==> src/rtl/icache_responder_if.sv <==
// Fetch-side and refill-side signal bundle for the instruction cache responder.
interface icache_responder_if #(
  parameter int unsigned RAM_ADDR_W = 32
);
  // fetch stage
  logic                  imemREN;
  logic [RAM_ADDR_W-1:0] imemaddr;
  logic [31:0]           imemload;
  logic                  missed;
  logic                  flush;
  // memory arbiter
  logic                  ramREN;
  logic [RAM_ADDR_W-1:0] ramaddr;
  logic [31:0]           ramload;
  logic                  ramwait;
  // performance counters
  logic [31:0]           hit_count;
  logic [31:0]           miss_count;

  // cache side
  modport slave (
    input  imemREN, imemaddr, flush, ramload, ramwait,
    output imemload, missed, ramREN, ramaddr, hit_count, miss_count
  );

  // fetch stage / memory side
  modport master (
    output imemREN, imemaddr, flush, ramload, ramwait,
    input  imemload, missed, ramREN, ramaddr, hit_count, miss_count
  );
endinterface

==> src/rtl/icache_responder.sv <==
// Direct-mapped, one-word-per-line instruction cache with blocking refill
// and saturating hit/miss counters.
module icache_responder #(
  parameter int unsigned SETS       = 16,
  parameter int unsigned RAM_ADDR_W = 32
) (
  input  logic               CLK,
  input  logic               RST,
  icache_responder_if.slave  bus
);

  localparam int unsigned IDX   = $clog2(SETS);
  localparam int unsigned TAG_W = RAM_ADDR_W - IDX - 2;
  localparam int unsigned CNT_W = 32;

  typedef enum logic {
    IDLE,
    FILL
  } state_t;

  state_t                state_q, state_d;
  logic [SETS-1:0]       valid_q, valid_d;
  logic [RAM_ADDR_W-1:0] ramaddr_q, ramaddr_d;
  logic [IDX-1:0]        fill_idx_q, fill_idx_d;
  logic [TAG_W-1:0]      fill_tag_q, fill_tag_d;
  logic                  drop_q, drop_d;
  logic [CNT_W-1:0]      hit_cnt_q, hit_cnt_d;
  logic [CNT_W-1:0]      miss_cnt_q, miss_cnt_d;

  logic [TAG_W-1:0]      tag_mem  [SETS];
  logic [31:0]           data_mem [SETS];

  logic [IDX-1:0]        req_idx_c;
  logic [TAG_W-1:0]      req_tag_c;
  logic                  hit_c;
  logic                  wr_en_c;

  // Lookup: hits are only served from IDLE and never while reset is asserted.
  always_comb begin
    req_idx_c = bus.imemaddr[IDX+1:2];
    req_tag_c = bus.imemaddr[RAM_ADDR_W-1:IDX+2];
    hit_c     = bus.imemREN & valid_q[req_idx_c] &
                (tag_mem[req_idx_c] == req_tag_c) &
                (state_q == IDLE) & ~RST;
  end

  // Fetch and refill outputs.
  always_comb begin
    bus.missed     = bus.imemREN & ~hit_c;
    bus.imemload   = hit_c ? data_mem[req_idx_c] : 32'd0;
    bus.ramREN     = (state_q == FILL);
    bus.ramaddr    = ramaddr_q;
    bus.hit_count  = hit_cnt_q;
    bus.miss_count = miss_cnt_q;
  end

  // Next-state: refill sequencing, valid bookkeeping and counters.
  always_comb begin
    state_d    = state_q;
    valid_d    = valid_q;
    ramaddr_d  = ramaddr_q;
    fill_idx_d = fill_idx_q;
    fill_tag_d = fill_tag_q;
    drop_d     = drop_q;
    wr_en_c    = 1'b0;
    hit_cnt_d  = hit_cnt_q;
    miss_cnt_d = miss_cnt_q;

    if (hit_c && (hit_cnt_q != '1)) begin
      hit_cnt_d = hit_cnt_q + CNT_W'(1);
    end

    case (state_q)
      IDLE: begin
        if (bus.imemREN && !hit_c && !bus.flush) begin
          ramaddr_d  = {bus.imemaddr[RAM_ADDR_W-1:2], 2'b00};
          fill_idx_d = req_idx_c;
          fill_tag_d = req_tag_c;
          drop_d     = 1'b0;
          state_d    = FILL;
          if (miss_cnt_q != '1) begin
            miss_cnt_d = miss_cnt_q + CNT_W'(1);
          end
        end
      end
      FILL: begin
        // A flush seen at any point of the fill drops the returning line.
        if (bus.flush) begin
          drop_d = 1'b1;
        end
        if (!bus.ramwait) begin
          wr_en_c             = 1'b1;
          valid_d[fill_idx_q] = ~(drop_q | bus.flush);
          state_d             = IDLE;
        end
      end
      default: begin
        state_d = IDLE;
      end
    endcase

    if (bus.flush) begin
      valid_d = '0;
    end
  end

  // Control and counter registers with synchronous reset.
  always_ff @(posedge CLK) begin
    if (RST) begin
      state_q    <= IDLE;
      valid_q    <= '0;
      ramaddr_q  <= '0;
      fill_idx_q <= '0;
      fill_tag_q <= '0;
      drop_q     <= 1'b0;
      hit_cnt_q  <= '0;
      miss_cnt_q <= '0;
    end else begin
      state_q    <= state_d;
      valid_q    <= valid_d;
      ramaddr_q  <= ramaddr_d;
      fill_idx_q <= fill_idx_d;
      fill_tag_q <= fill_tag_d;
      drop_q     <= drop_d;
      hit_cnt_q  <= hit_cnt_d;
      miss_cnt_q <= miss_cnt_d;
    end
  end

  // Tag/data arrays; contents are qualified by valid_q so they are not reset.
  always_ff @(posedge CLK) begin
    if (wr_en_c && !RST) begin
      tag_mem[fill_idx_q]  <= fill_tag_q;
      data_mem[fill_idx_q] <= bus.ramload;
    end
  end

endmodule

==> src/flat_wrapper.sv <==
// flat-port wrapper written by rule: the top's interface ports become plain ports
module icache_responder_flat 
#(
  parameter int unsigned SETS       = 16,
  parameter int unsigned RAM_ADDR_W = 32
)
  (CLK, RST, bus_imemREN, bus_imemaddr, bus_flush, bus_ramload, bus_ramwait, bus_imemload, bus_missed, bus_ramREN, bus_ramaddr, bus_hit_count, bus_miss_count);
  icache_responder_if #(.RAM_ADDR_W(RAM_ADDR_W)) bus_i ();
  input  logic CLK;
  input  logic RST;
  input wire logic [$bits(bus_i.imemREN)-1:0] bus_imemREN;
  input wire logic [$bits(bus_i.imemaddr)-1:0] bus_imemaddr;
  input wire logic [$bits(bus_i.flush)-1:0] bus_flush;
  input wire logic [$bits(bus_i.ramload)-1:0] bus_ramload;
  input wire logic [$bits(bus_i.ramwait)-1:0] bus_ramwait;
  output wire logic [$bits(bus_i.imemload)-1:0] bus_imemload;
  output wire logic [$bits(bus_i.missed)-1:0] bus_missed;
  output wire logic [$bits(bus_i.ramREN)-1:0] bus_ramREN;
  output wire logic [$bits(bus_i.ramaddr)-1:0] bus_ramaddr;
  output wire logic [$bits(bus_i.hit_count)-1:0] bus_hit_count;
  output wire logic [$bits(bus_i.miss_count)-1:0] bus_miss_count;
  assign bus_i.imemREN = bus_imemREN;
  assign bus_i.imemaddr = bus_imemaddr;
  assign bus_i.flush = bus_flush;
  assign bus_i.ramload = bus_ramload;
  assign bus_i.ramwait = bus_ramwait;
  assign bus_imemload = bus_i.imemload;
  assign bus_missed = bus_i.missed;
  assign bus_ramREN = bus_i.ramREN;
  assign bus_ramaddr = bus_i.ramaddr;
  assign bus_hit_count = bus_i.hit_count;
  assign bus_miss_count = bus_i.miss_count;
  icache_responder #(.SETS(SETS), .RAM_ADDR_W(RAM_ADDR_W)) u_core (.CLK(CLK), .RST(RST), .bus(bus_i));
endmodule
==> config.mk <==
export PLATFORM = asap7
export DESIGN_NAME = icache_responder_flat
export DESIGN_NICKNAME = d
export VERILOG_FILES = /design/src/rtl/icache_responder_if.sv /design/src/rtl/icache_responder.sv /design/src/flat_wrapper.sv
export SDC_FILE = /design/constraint.sdc
export NUM_CORES = 1
export LEC_CHECK = 0
export ABC_CLOCK_PERIOD_IN_PS = 850
export BUFFER_PORTS_ARGS = -buffer_cell BUFx4_ASAP7_75t_R
export CAP_MARGIN = 40
export CORE_MARGIN = 1.2
export CORE_UTILIZATION = 45
export CORNER = BC
export DETAILED_ROUTE_END_ITERATION = 12
export GPL_ROUTABILITY_DRIVEN = 0
export GPL_TIMING_DRIVEN = 1
export PLACE_DENSITY_LB_ADDON = 0.25
export SLEW_MARGIN = 20
export SYNTH_ARGS = -nofsm -noshare
export SYNTH_HDL_FRONTEND = slang
export SYNTH_SLANG_ARGS = --single-unit
export TNS_END_PERCENT = 20
==> constraint.sdc <==
# times in ps, capacitances in fF
create_clock -name CLK -period 850 [get_ports CLK]
set_input_delay 42.5 -clock CLK [delete_from_list [all_inputs] [get_ports CLK]]
set_output_delay 42.5 -clock CLK [all_outputs]
set_load 2 [all_outputs]
==> results of run 1 <==
-- power groups by stage --
| stage | Sequential (uW) | Clock, uW | Combinational [uW] |
|---|---|---|---|
| after floorplan | 2220 | 0 | 617 |
| after global placement | 2230 | 0 | 682 |
| after detailed placement | 2230 | 0 | 689 |
| after CTS | 2170 | 1440 | 712 |
| after global routing | 2170 | 1490 | 747 |
| final | 2170 | 1440 | 716 |
-- cells by family (layout without fill, tap and decap cells) --
| group | after synthesis | in the layout | share of synthesized area |
|---|---|---|---|
| XOR/XNOR | 13 | 13 | 0.00290 |
| AO/OA/AOI/OAI | 1773 | 1773 | 0.253 |
| other | 1 | 2 | 0.0000609 |
| flip-flops | 1040 | 1040 | 0.422 |
| AND/OR/NAND/NOR | 1917 | 1917 | 0.237 |
| buffers and inverters | 1018 | 1053 | 0.0842 |
-- through the flow --
stage                     std cells   util  setup WS [ps]
after CTS                      6164  0.482            295
after floorplan                5763      -            475
after detailed placement       5903  0.459            237
after global routing           6166  0.482            277
after global placement         5870  0.452            221
final                          6166  0.482            274
-- final cells by class --
| cell class | count | area [sq um] |
|---|---|---|
| Tie cell | 2 | 0.0875 |
| Fill cell | 7811 | 820 |
| Clock inverter | 17 | 2.22 |
| Tap cell | 368 | 10.7 |
| Timing Repair Buffer | 448 | 48.1 |
| Inverter | 508 | 22.3 |
| Sequential cell | 1040 | 303 |
| Clock buffer | 80 | 22.2 |
| Multi-Input combinational cell | 3703 | 355 |
-- critical path, stage by stage --
cell and delay [ps]:
BUFx12 16, BUFx6f 23, BUFx3 63, NAND2x1 17
OA211x2 21, OR4x1 14, AND3x1 23, XNOR2x2 25
AND2x2 15, AND5x1 31, AND4x2 68, OA21x2 32
BUFx4 20
-- cells in the final DEF (no fill, tap or decap), drive strengths merged, types with 11 or more instances in the layout --
cell type / count
XNOR2: 11
OR5: 20
NAND2: 729
OA21: 475
AND4: 14
AO21: 712
OR3: 280
OA33: 15
OR4: 34
DFFHQN: 1040
INV: 522
OA211: 455
AO22: 15
AOI21: 16
BUF: 528
OR2: 48
AOI22: 16
AND2: 345
OAI21: 39
AND3: 91
NOR2: 331
-- cells in the mapped netlist, types with 2 or more instances --
cell,count,area (sq um)
AO33x2,7,1.02
AND4x1,13,1.33
OR2x2,48,4.20
NAND2x1,728,63.7
OA33x2,15,2.19
AO211x2,3,0.700
AO32x1,2,0.233
BUFx2,464,33.8
BUFx6f,5,0.729
DFFHQNx1,1040,303
AOI221x1,2,0.408
OAI21x1,39,4.55
BUFx3,37,3.24
BUFx4f,4,0.467
AND3x1,91,7.96
AOI21x1,16,1.87
AND5x1,8,0.933
AOI22x1,16,2.33
XOR2x2,2,0.321
NOR2x1,331,29.0
AO22x1,15,1.97
AO21x1,712,62.3
NAND3x1,10,1.60
OR4x1,34,3.47
OA31x2,2,0.437
OA21x2,475,48.5
OA211x2,455,53.1
AO221x1,2,0.292
NOR3x1,7,1.12
INVx1,507,22.2
XNOR2x2,11,1.76
AOI211x1,10,1.75
OR3x1,280,24.5
AND2x2,345,30.2
OR5x1,20,2.33
-- metal layers --
metal  part of all wire  vias to the layer above  track usage
M1                    -                    19200            -
M2                 0.41                    28500        0.282
M3                 0.48                     2770        0.231
M4                0.092                      273       0.0184
M5                0.018                        0       0.0146
M6                    0                        0            0
M7                    0                        -            0
-- worst paths after layout --
| path | from | end |
|---|---|---|
| hold / removal | bus_ramload[2] | u_core.data_mem[15][2] |
| setup / recovery | bus_imemaddr[2] | bus_imemload[6] |
| hold reg to reg | u_core.bus.miss_count[31] | u_core.bus.miss_count[31] |
| setup reg to reg | u_core.tag_mem[5][6] | u_core.fill_tag_q[22] |
-- flip-flops by register name, indices dropped and copies added (netlist names) --
| register | flops |
|---|---|
| u_core.bus.ramREN | 1 |
| u_core.valid_q | 16 |
| u_core.fill_idx_q | 3 |
| u_core.tag_mem | 416 |
| u_core.bus.hit_count | 32 |
| u_core.fill_tag_q | 25 |
| u_core.bus.ramaddr | 2 |
| u_core.drop_q | 1 |
| u_core.data_mem | 512 |
| u_core.bus.miss_count | 32 |
-- timing repair --
item                                   4_1_cts  5_1_grt
resized for setup                            0        0
hold buffers                               164        0
endpoints found under the hold margin      559        0
setup buffers                                0        0
==> impl_metrics.py, run 1 <==
metrics = {
    "timing": {
        "setup-tns-final_ps": 0,
        "min_period_ps": 576,
        "finalSetupViolCount": 0,
        "drv_slew": 0,
        "hold_slack_ps": 6.76,
        "skew_ps": 10.8,
        "hold_viol_final": 0,
        "relSlewSlack": 0.114,
        "fin_crit_sh": 0.677,
        "worstMarginPinSlew_ps": 284,
        "rsz0062_at_grt": "no",
        "fmax_mhz": 1740,
    },
    "logic_synthesis": {
        "syn_inst": 5762,
        "ys_types": 41,
        "yosys_warnings": 1,
        "synthFlopType": "DFFHQNx1",
        "ys_seq_area_frac": 0.422,
        "ys_ff_latch": 1040,
        "synth_area_sq_um": 718,
        "synthArstFlopShare": 0,
        "synth.avg_cell_area_sq_um": 0.125,
    },
    "power": {
        "p_leak_uw": 0.512,
        "switching_power_uw": 1100,
        "p_int_uw": 3220,
        "power_frac_seq": 0.502,
        "p_sw_frac": 0.254,
        "ir_drop_mv": 2.10,
        "p_total_uw": 4320,
        "power_per_cell_area_nw_per_um2": 5650,
        "clockPowerShare": 0.333,
        "combPwrFrac": 0.166,
    },
    "worst_setup_path": {
        "cp-end-kind": "output pin",
        "start_kind": "input port",
        "crit_type": "in -> out",
        "required_ps": 808,
        "r2r_cells": 11,
        "reg2reg_slack_ps": 379,
        "critical_path.max_fanout": 91,
        "arrival_ps": 533,
    },
    "cells_and_area": {
        "fin_area_sq_um": 764,
        "syn_to_final_growth_pct": 6.35,
        "antenna_cells": 0,
        "drive_above_1_share": 0.333,
        "nNetsFinal": 5827,
    },
    "cts": {
        "clockBufferDepth": 3,
        "clock_latency_ps": 88,
        "tritoncts": "done",
        "numCtsBuffers": 55,
        "clock-root-buffer": "BUFx8",
        "htreeDepth": 2,
        "cts_sinks": 1040,
        "path_clk_slew_ps": 15,
    },
    "floorplan": {
        "dieHeight_microns": 42.4,
        "ios": 199,
        "start_util": 0.454,
        "core_sq_um": 1580,
        "die_area_sq_um": 1790,
        "die_w_microns": 42.4,
        "rows": 147,
    },
    "run": {
        "maxCapViolCount": 0,
    },
    "place": {
        "postPlaceCellArea_sq_um": 727,
        "dp_hpwl_microns": 10100,
        "portBuffers": 194,
    },
    "grt": {
        "grt_pass1_wl_microns": 25600,
        "grt_start_max_net_pins": 123,
        "grt_pass1_vias": 43400,
        "groute.usage.overall": 0.113,
        "overflow": 0,
    },
    "drt": {
        "m4_length_microns": 1610,
        "routed_wl_microns": 17400,
        "first_pass_iters": 4,
        "routedWlPerCell_microns": 2.83,
        "drc_errors": 0,
        "avgViaCountPerCell": 8.23,
        "drt_iter0_drc": 1041,
        "via_count": 50700,
        "routed-wl-m3_microns": 8400,
        "drt-m2-wl_microns": 7140,
        "ant_nets": 0,
    },
    "run_status": {
        "outcome": "completed",
    },
    "hold_path": {
        "hold_path_depth": 4,
        "min_path_type": "in -> reg",
    },
}
(Power assumes the default switching activity.)
==> run 2, diff against run 1 <==
Settings changed: ABC_AREA set to 1, ABC_CLOCK_PERIOD_IN_PS 850 to 465.
Clock period 850 ps to 465 ps, I/O delays scaled along.
==> impl_metrics.py, run 2 <==
metrics = {
    "logic_synthesis": {
        "yosys_warnings": 1,
        "synthFlopType": "DFFHQNx1",
        "synth_area_sq_um": 784,
        "ys_types": 36,
        "synth_top_area_frac": 0.387,
        "ys_ff_latch": 1040,
        "yosysMostFrequentCell": "AO21x1",
        "synth_top_area_cell": "DFFHQNx1",
        "ys_seq_area_frac": 0.387,
        "syn_inst": 6308,
        "synth.avg_cell_area_sq_um": 0.124,
        "synth_commonest_cells": "AO21x1, DFFHQNx1, NAND2x1",
        "ys_top_cells_by_area": "DFFHQNx1, AO21x1, NAND2x1, NOR2x1, OA21x2",
        "synthArstFlopShare": 0,
    },
    "place": {
        "portBuffers": 194,
        "dp.cells": 6511,
        "dp_hpwl_microns": 11200,
        "postPlaceCellArea_sq_um": 791,
    },
    "floorplan": {
        "die_w_microns": 44.1,
        "core_sq_um": 1730,
        "die_area_sq_um": 1950,
        "ios": 199,
        "start_util": 0.453,
        "dieHeight_microns": 44.1,
        "rows": 154,
    },
    "drt": {
        "routed_wl_microns": 18400,
        "avgViaCountPerCell": 7.92,
        "drt-m2-wl_microns": 7610,
        "via_count": 54500,
        "routedWlPerCell_microns": 2.67,
        "first_pass_iters": 4,
        "ant_nets": 0,
        "routed-wl-m3_microns": 8890,
        "m4_length_microns": 1530,
        "drc_errors": 0,
        "drt_iter0_drc": 970,
    },
    "cts": {
        "clock-root-buffer": "BUFx8",
        "clock_latency_ps": 91,
        "htreeDepth": 2,
        "tritoncts": "done",
        "cts_sinks": 1040,
        "path_clk_slew_ps": 19,
        "clockBufferDepth": 3,
        "numCtsBuffers": 55,
        "cts_setup_buffers": 0,
    },
    "grt": {
        "groute.usage.overall": 0.110,
        "overflow": 0,
        "grt_pass1_wl_microns": 27400,
        "grt_start_max_net_pins": 111,
        "grt_pass1_vias": 47900,
    },
    "worst_setup_path": {
        "crit_slowest_cell": "INVx13",
        "required_ps": 442,
        "crit_family": "buffers and inverters",
        "reg2reg_slack_ps": 74,
        "crit_top_cell": "NAND2x1",
        "worstPathCellList": "BUFx12, INVx13, BUFx6f, OA21x2, NAND2x1, NAND2x1, AOI21x1, NOR2x1, OA22x2, AND5x1, NAND2x2, BUFx4f, NOR3x1, BUFx4",
        "cpPeakStageDelay_ps": 43,
        "worstReg2RegEnd": "u_core.bus.hit_count[7]",
        "cp.depth": 14,
        "crit_type": "in -> out",
        "r2r_cells": 18,
        "critical_path.max_fanout": 58,
        "start_kind": "input port",
        "arrival_ps": 430,
        "r2r-start": "u_core.bus.hit_count[0]",
        "cp-end-kind": "output pin",
        "path_buf_inv": 5,
    },
    "cells_and_area": {
        "finalCoreUtilization": 0.483,
        "drive_above_1_share": 0.236,
        "final_cell_mix": "AO21x1, DFFHQNx1, NAND2x1",
        "syn_to_final_growth_pct": 6.69,
        "final_common_cell": "AO21x1",
        "finalNonFillerCells": 6880,
        "antenna_cells": 0,
        "nNetsFinal": 6516,
        "largest_register_ffs": 512,
        "reg.largest.list": "u_core.data_mem x512, u_core.tag_mem x416",
        "fin_area_sq_um": 837,
        "regMostFlops": "u_core.data_mem",
    },
    "timing": {
        "finalSetupViolCount": 0,
        "relSlewSlack": 0.312,
        "min_period_ps": 453,
        "worstMarginPinSlew_ps": 220,
        "rsz0062_at_grt": "no",
        "fin_crit_sh": 0.974,
        "drv_slew": 0,
        "setup-tns-final_ps": 0,
        "skew_ps": 14.4,
        "fmax_mhz": 2210,
        "hold_viol_final": 0,
    },
    "power": {
        "ir_drop_mv": 4.82,
        "power_per_cell_area_nw_per_um2": 9450,
        "p_total_uw": 7910,
        "p_leak_uw": 0.537,
    },
    "hold_path": {
        "worstHoldStart": "bus_ramload[0]",
        "holdPathEnd": "u_core.data_mem[9][0]",
        "hold_path_depth": 5,
        "min_path_type": "in -> reg",
    },
    "run_status": {
        "outcome": "completed",
    },
    "run": {
        "maxCapViolCount": 0,
    },
}
## run 2: changes by cell type in the layout (fill, tap and decap cells not counted), sizes merged, moves of 175 or more
cell | previous run | this run
OA211 | 455 | 21
BUF | 528 | 703
AOI21 | 16 | 360
OAI21 | 39 | 239
AND2 | 345 | 112
NOR2 | 331 | 705
OR3 | 280 | 1
AO21 | 712 | 1131
## run 2: logic make-up after synthesis
logic type | Yosys count | synth area share
simple gates | 1897 | 0.224
buf+inv | 979 | 0.0815
other cells | 1 | 0.0000558
xor+xnor | 61 | 0.0125
flops | 1040 | 0.387
compound gates | 2330 | 0.295
## run 2: worst reg2reg max path: stages, from the launching register on
cell and delay [ps]:
DFFHQNx1 53, NOR2x1 21, NAND2x1 19, NOR2x1 14, AND2x2 21, NAND2x1 12
NOR2x1 14, NAND2x1 16, NOR2x1 22, INVx1 15, NOR2x1 15, NAND2x2 19
NOR2x2 16, NAND2x1 16, NOR2x1 16, NAND2x2 31, BUFx6f 34, NAND3x1 16
AOI21x1 10
## run 2: layer usage
layer	global-route usage	vias to the layer above	share of wire
M1	-	20900	-
M4	0.0176	265	0.083
M5	0.0143	0	0.019
M3	0.225	2644	0.48
M2	0.275	30700	0.41
M7	0	-	0
M6	0	0	0
## run 2: worst max-delay path by stage
stage	from	endpoint	slack, ps
2_1_floorplan	u_core.bus.hit_count[0]	u_core.bus.hit_count[10]	134
4_1_cts	bus_imemaddr[2]	bus_imemload[23]	39
3_3_place_gp	bus_imemaddr[2]	bus_imemload[25]	38
6_report	bus_imemaddr[2]	bus_imemload[23]	12
5_1_grt	bus_imemaddr[2]	bus_imemload[23]	4
3_5_place_dp	bus_imemaddr[2]	bus_imemload[23]	39
## run 2: layout make-up
class / count / area [sq um]
Clock buffer: 86 / 23.4
Sequential cell: 1040 / 303
Timing Repair Buffer: 617 / 57.9
Multi-Input combinational cell: 4288 / 418
Clock inverter: 18 / 2.71
Inverter: 443 / 19.8
Tie cell: 2 / 0.0875
Fill cell: 8739 / 897
Tap cell: 386 / 11.3
## run 2: where the power goes
part	internal [uW]	switching [uW]	total (uW)
Sequential	3740	179	3920
Combinational	614	634	1250
Clock	1460	1280	2740
Total	5820	2090	7910
## run 2: what timing repair did
item | in CTS | in global routing
gates resized for setup | 0 | 3
hold buffers | 262 | 2
setup endpoints to repair | 0 | 9
endpoints found under the hold margin | 557 | 8
## run 2: metrics by stage
stage | hold slack, ps | setup slack, ps
detailed placement | 40.7 | 38.8
global route | 2.65 | 3.53
floorplan | 26.2 | 134
CTS | 0.183 | 38.8
finish | 9.15 | 12.1
global placement | 40.1 | 38.1
==> run 3, diff against run 2 <==
Settings changed: SETUP_SLACK_MARGIN set to 30.0.
==> impl_metrics.py, run 3 (same netlist as run 2, synthesis figures left out) <==
metrics = {
    "worst_setup_path": {
        "crit_type": "in -> out",
        "start_kind": "input port",
        "critical_path.max_fanout": 55,
        "cp-end-kind": "output pin",
        "arrival_ps": 415,
        "r2r_cells": 18,
        "r2r-start": "u_core.bus.hit_count[0]",
        "reg2reg_slack_ps": 75,
        "worstReg2RegEnd": "u_core.bus.hit_count[7]",
        "required_ps": 442,
    },
    "floorplan": {
        "rows": 154,
        "ios": 199,
        "die_w_microns": 44.1,
        "dieHeight_microns": 44.1,
        "start_util": 0.453,
        "core_sq_um": 1730,
        "die_area_sq_um": 1950,
    },
    "place": {
        "postPlaceCellArea_sq_um": 791,
        "portBuffers": 194,
        "dp_slack_ps": 38.8,
        "dp_hpwl_microns": 11200,
    },
    "timing": {
        "min_period_ps": 438,
        "drv_slew": 0,
        "fin_crit_sh": 0.943,
        "setup-tns-final_ps": 0,
        "fmax_mhz": 2280,
        "rsz0062_at_grt": "yes",
        "finalSetupViolCount": 0,
        "relSlewSlack": 0.369,
        "worstMarginPinSlew_ps": 202,
        "hold_viol_final": 0,
        "hold_slack_ps": 8.79,
        "skew_ps": 14.0,
        "fin_ws_ps": 26.5,
    },
    "grt": {
        "grt_start_max_net_pins": 111,
        "groute.usage.overall": 0.110,
        "grt_pass1_wl_microns": 27400,
        "overflow": 0,
        "grt_pass1_vias": 47900,
    },
    "cells_and_area": {
        "final_cell_mix": "AO21x1, DFFHQNx1, NAND2x1",
        "n_fill_cell": 8736,
        "antenna_cells": 0,
        "regMostFlops": "u_core.data_mem",
        "nNetsFinal": 6526,
        "largest_register_ffs": 512,
        "drive_above_1_share": 0.237,
        "reg.largest.list": "u_core.data_mem x512, u_core.tag_mem x416",
        "regArea_sq_um": 303,
        "syn_to_final_growth_pct": 6.96,
        "multi_input_area_sq_um": 418,
        "final_common_cell": "AO21x1",
        "fin_area_sq_um": 839,
        "finalCoreUtilization": 0.484,
    },
    "run": {
        "maxCapViolCount": 0,
    },
    "drt": {
        "routed_wl_microns": 18500,
        "via_count": 54800,
        "routedWlPerCell_microns": 2.69,
        "routed-wl-m3_microns": 8980,
        "ant_nets": 0,
        "avgViaCountPerCell": 7.95,
        "first_pass_iters": 4,
        "drt_iter0_drc": 1026,
        "drc_errors": 0,
        "drt-m2-wl_microns": 7660,
        "m4_length_microns": 1540,
    },
    "hold_path": {
        "holdPathEnd": "u_core.data_mem[13][27]",
        "worstHoldStart": "bus_ramload[27]",
        "hold_path_depth": 5,
        "min_path_type": "in -> reg",
    },
    "cts": {
        "cts_sinks": 1040,
        "htreeDepth": 2,
        "clockBufferDepth": 3,
        "tritoncts": "done",
        "path_clk_slew_ps": 21,
        "numCtsBuffers": 55,
        "clock_latency_ps": 90,
        "clock-root-buffer": "BUFx8",
    },
    "power": {
        "switching_power_uw": 2100,
        "p_int_uw": 5820,
        "ir_drop_mv": 4.83,
        "power_frac_seq": 0.495,
        "p_leak_uw": 0.539,
        "clockPowerShare": 0.347,
        "combPwrFrac": 0.159,
        "power_per_cell_area_nw_per_um2": 9440,
        "p_sw_frac": 0.265,
    },
    "run_status": {
        "outcome": "completed",
    },
}
[run 3: critical path, cell delays in order]
cell     delay [ps]
BUFx12           20
INVx6            61
OA21x2           31
NAND2x1           7
NAND2x1          13
NAND2x1          10
NAND3x1          20
AND4x1           24
AND5x1           32
NAND2x2          17
BUFx6f           32
NOR3x1           11
BUFx4            21
[run 3: final cells by class]
type,count,area share
timing repair inverter,2,0.000278
inverter,443,0.0241
tap,386,0.0134
timing repair buffer,625,0.0708
sequential,1040,0.361
tie,2,0.000104
multi-input combinational,4288,0.499
clock buffer,86,0.0279
clock inverter,18,0.00323
[run 3: routing by layer]
metal	part of all wire	vias up	track usage
M3	0.48	2609	0.225
M1	-	20900	-
M5	0.018	0	0.0143
M2	0.41	31000	0.275
M6	0	0	0
M7	0	-	0
M4	0.083	257	0.0176
[run 3: worst max-delay path by stage]
stage / from / endpoint / slack (ps)
finish: bus_imemaddr[2] / bus_imemload[23] / 27
global route: bus_imemaddr[2] / bus_imemload[17] / 29
CTS: bus_imemaddr[2] / bus_imemload[23] / 39
detailed placement: bus_imemaddr[2] / bus_imemload[23] / 39
global placement: bus_imemaddr[2] / bus_imemload[25] / 38
floorplan: u_core.bus.hit_count[0] / u_core.bus.hit_count[10] / 134
[run 3: power by group through the flow]
stage	registers, uW	logic (uW)	clock network [uW]
after floorplan	4020	1060	0
after global placement	4040	1170	0
after detailed placement	4040	1180	0
after CTS	3930	1240	2770
after global routing	3930	1310	2850
final	3920	1260	2750
[run 3: repair_timing]
action | 4_1_cts | 5_1_grt
setup endpoints to repair | 0 | 31
gates resized for setup | 0 | 19
hold endpoints to repair | 557 | 8
hold buffers | 262 | 2
setup buffers | 0 | 6
[run 3: through the flow]
step | total power, uW | std cells
2_1_floorplan | 5080 | 6309
3_3_place_gp | 5220 | 6510
3_5_place_dp | 5220 | 6511
4_1_cts | 7930 | 6877
5_1_grt | 8090 | 6890
6_report | 7920 | 6890
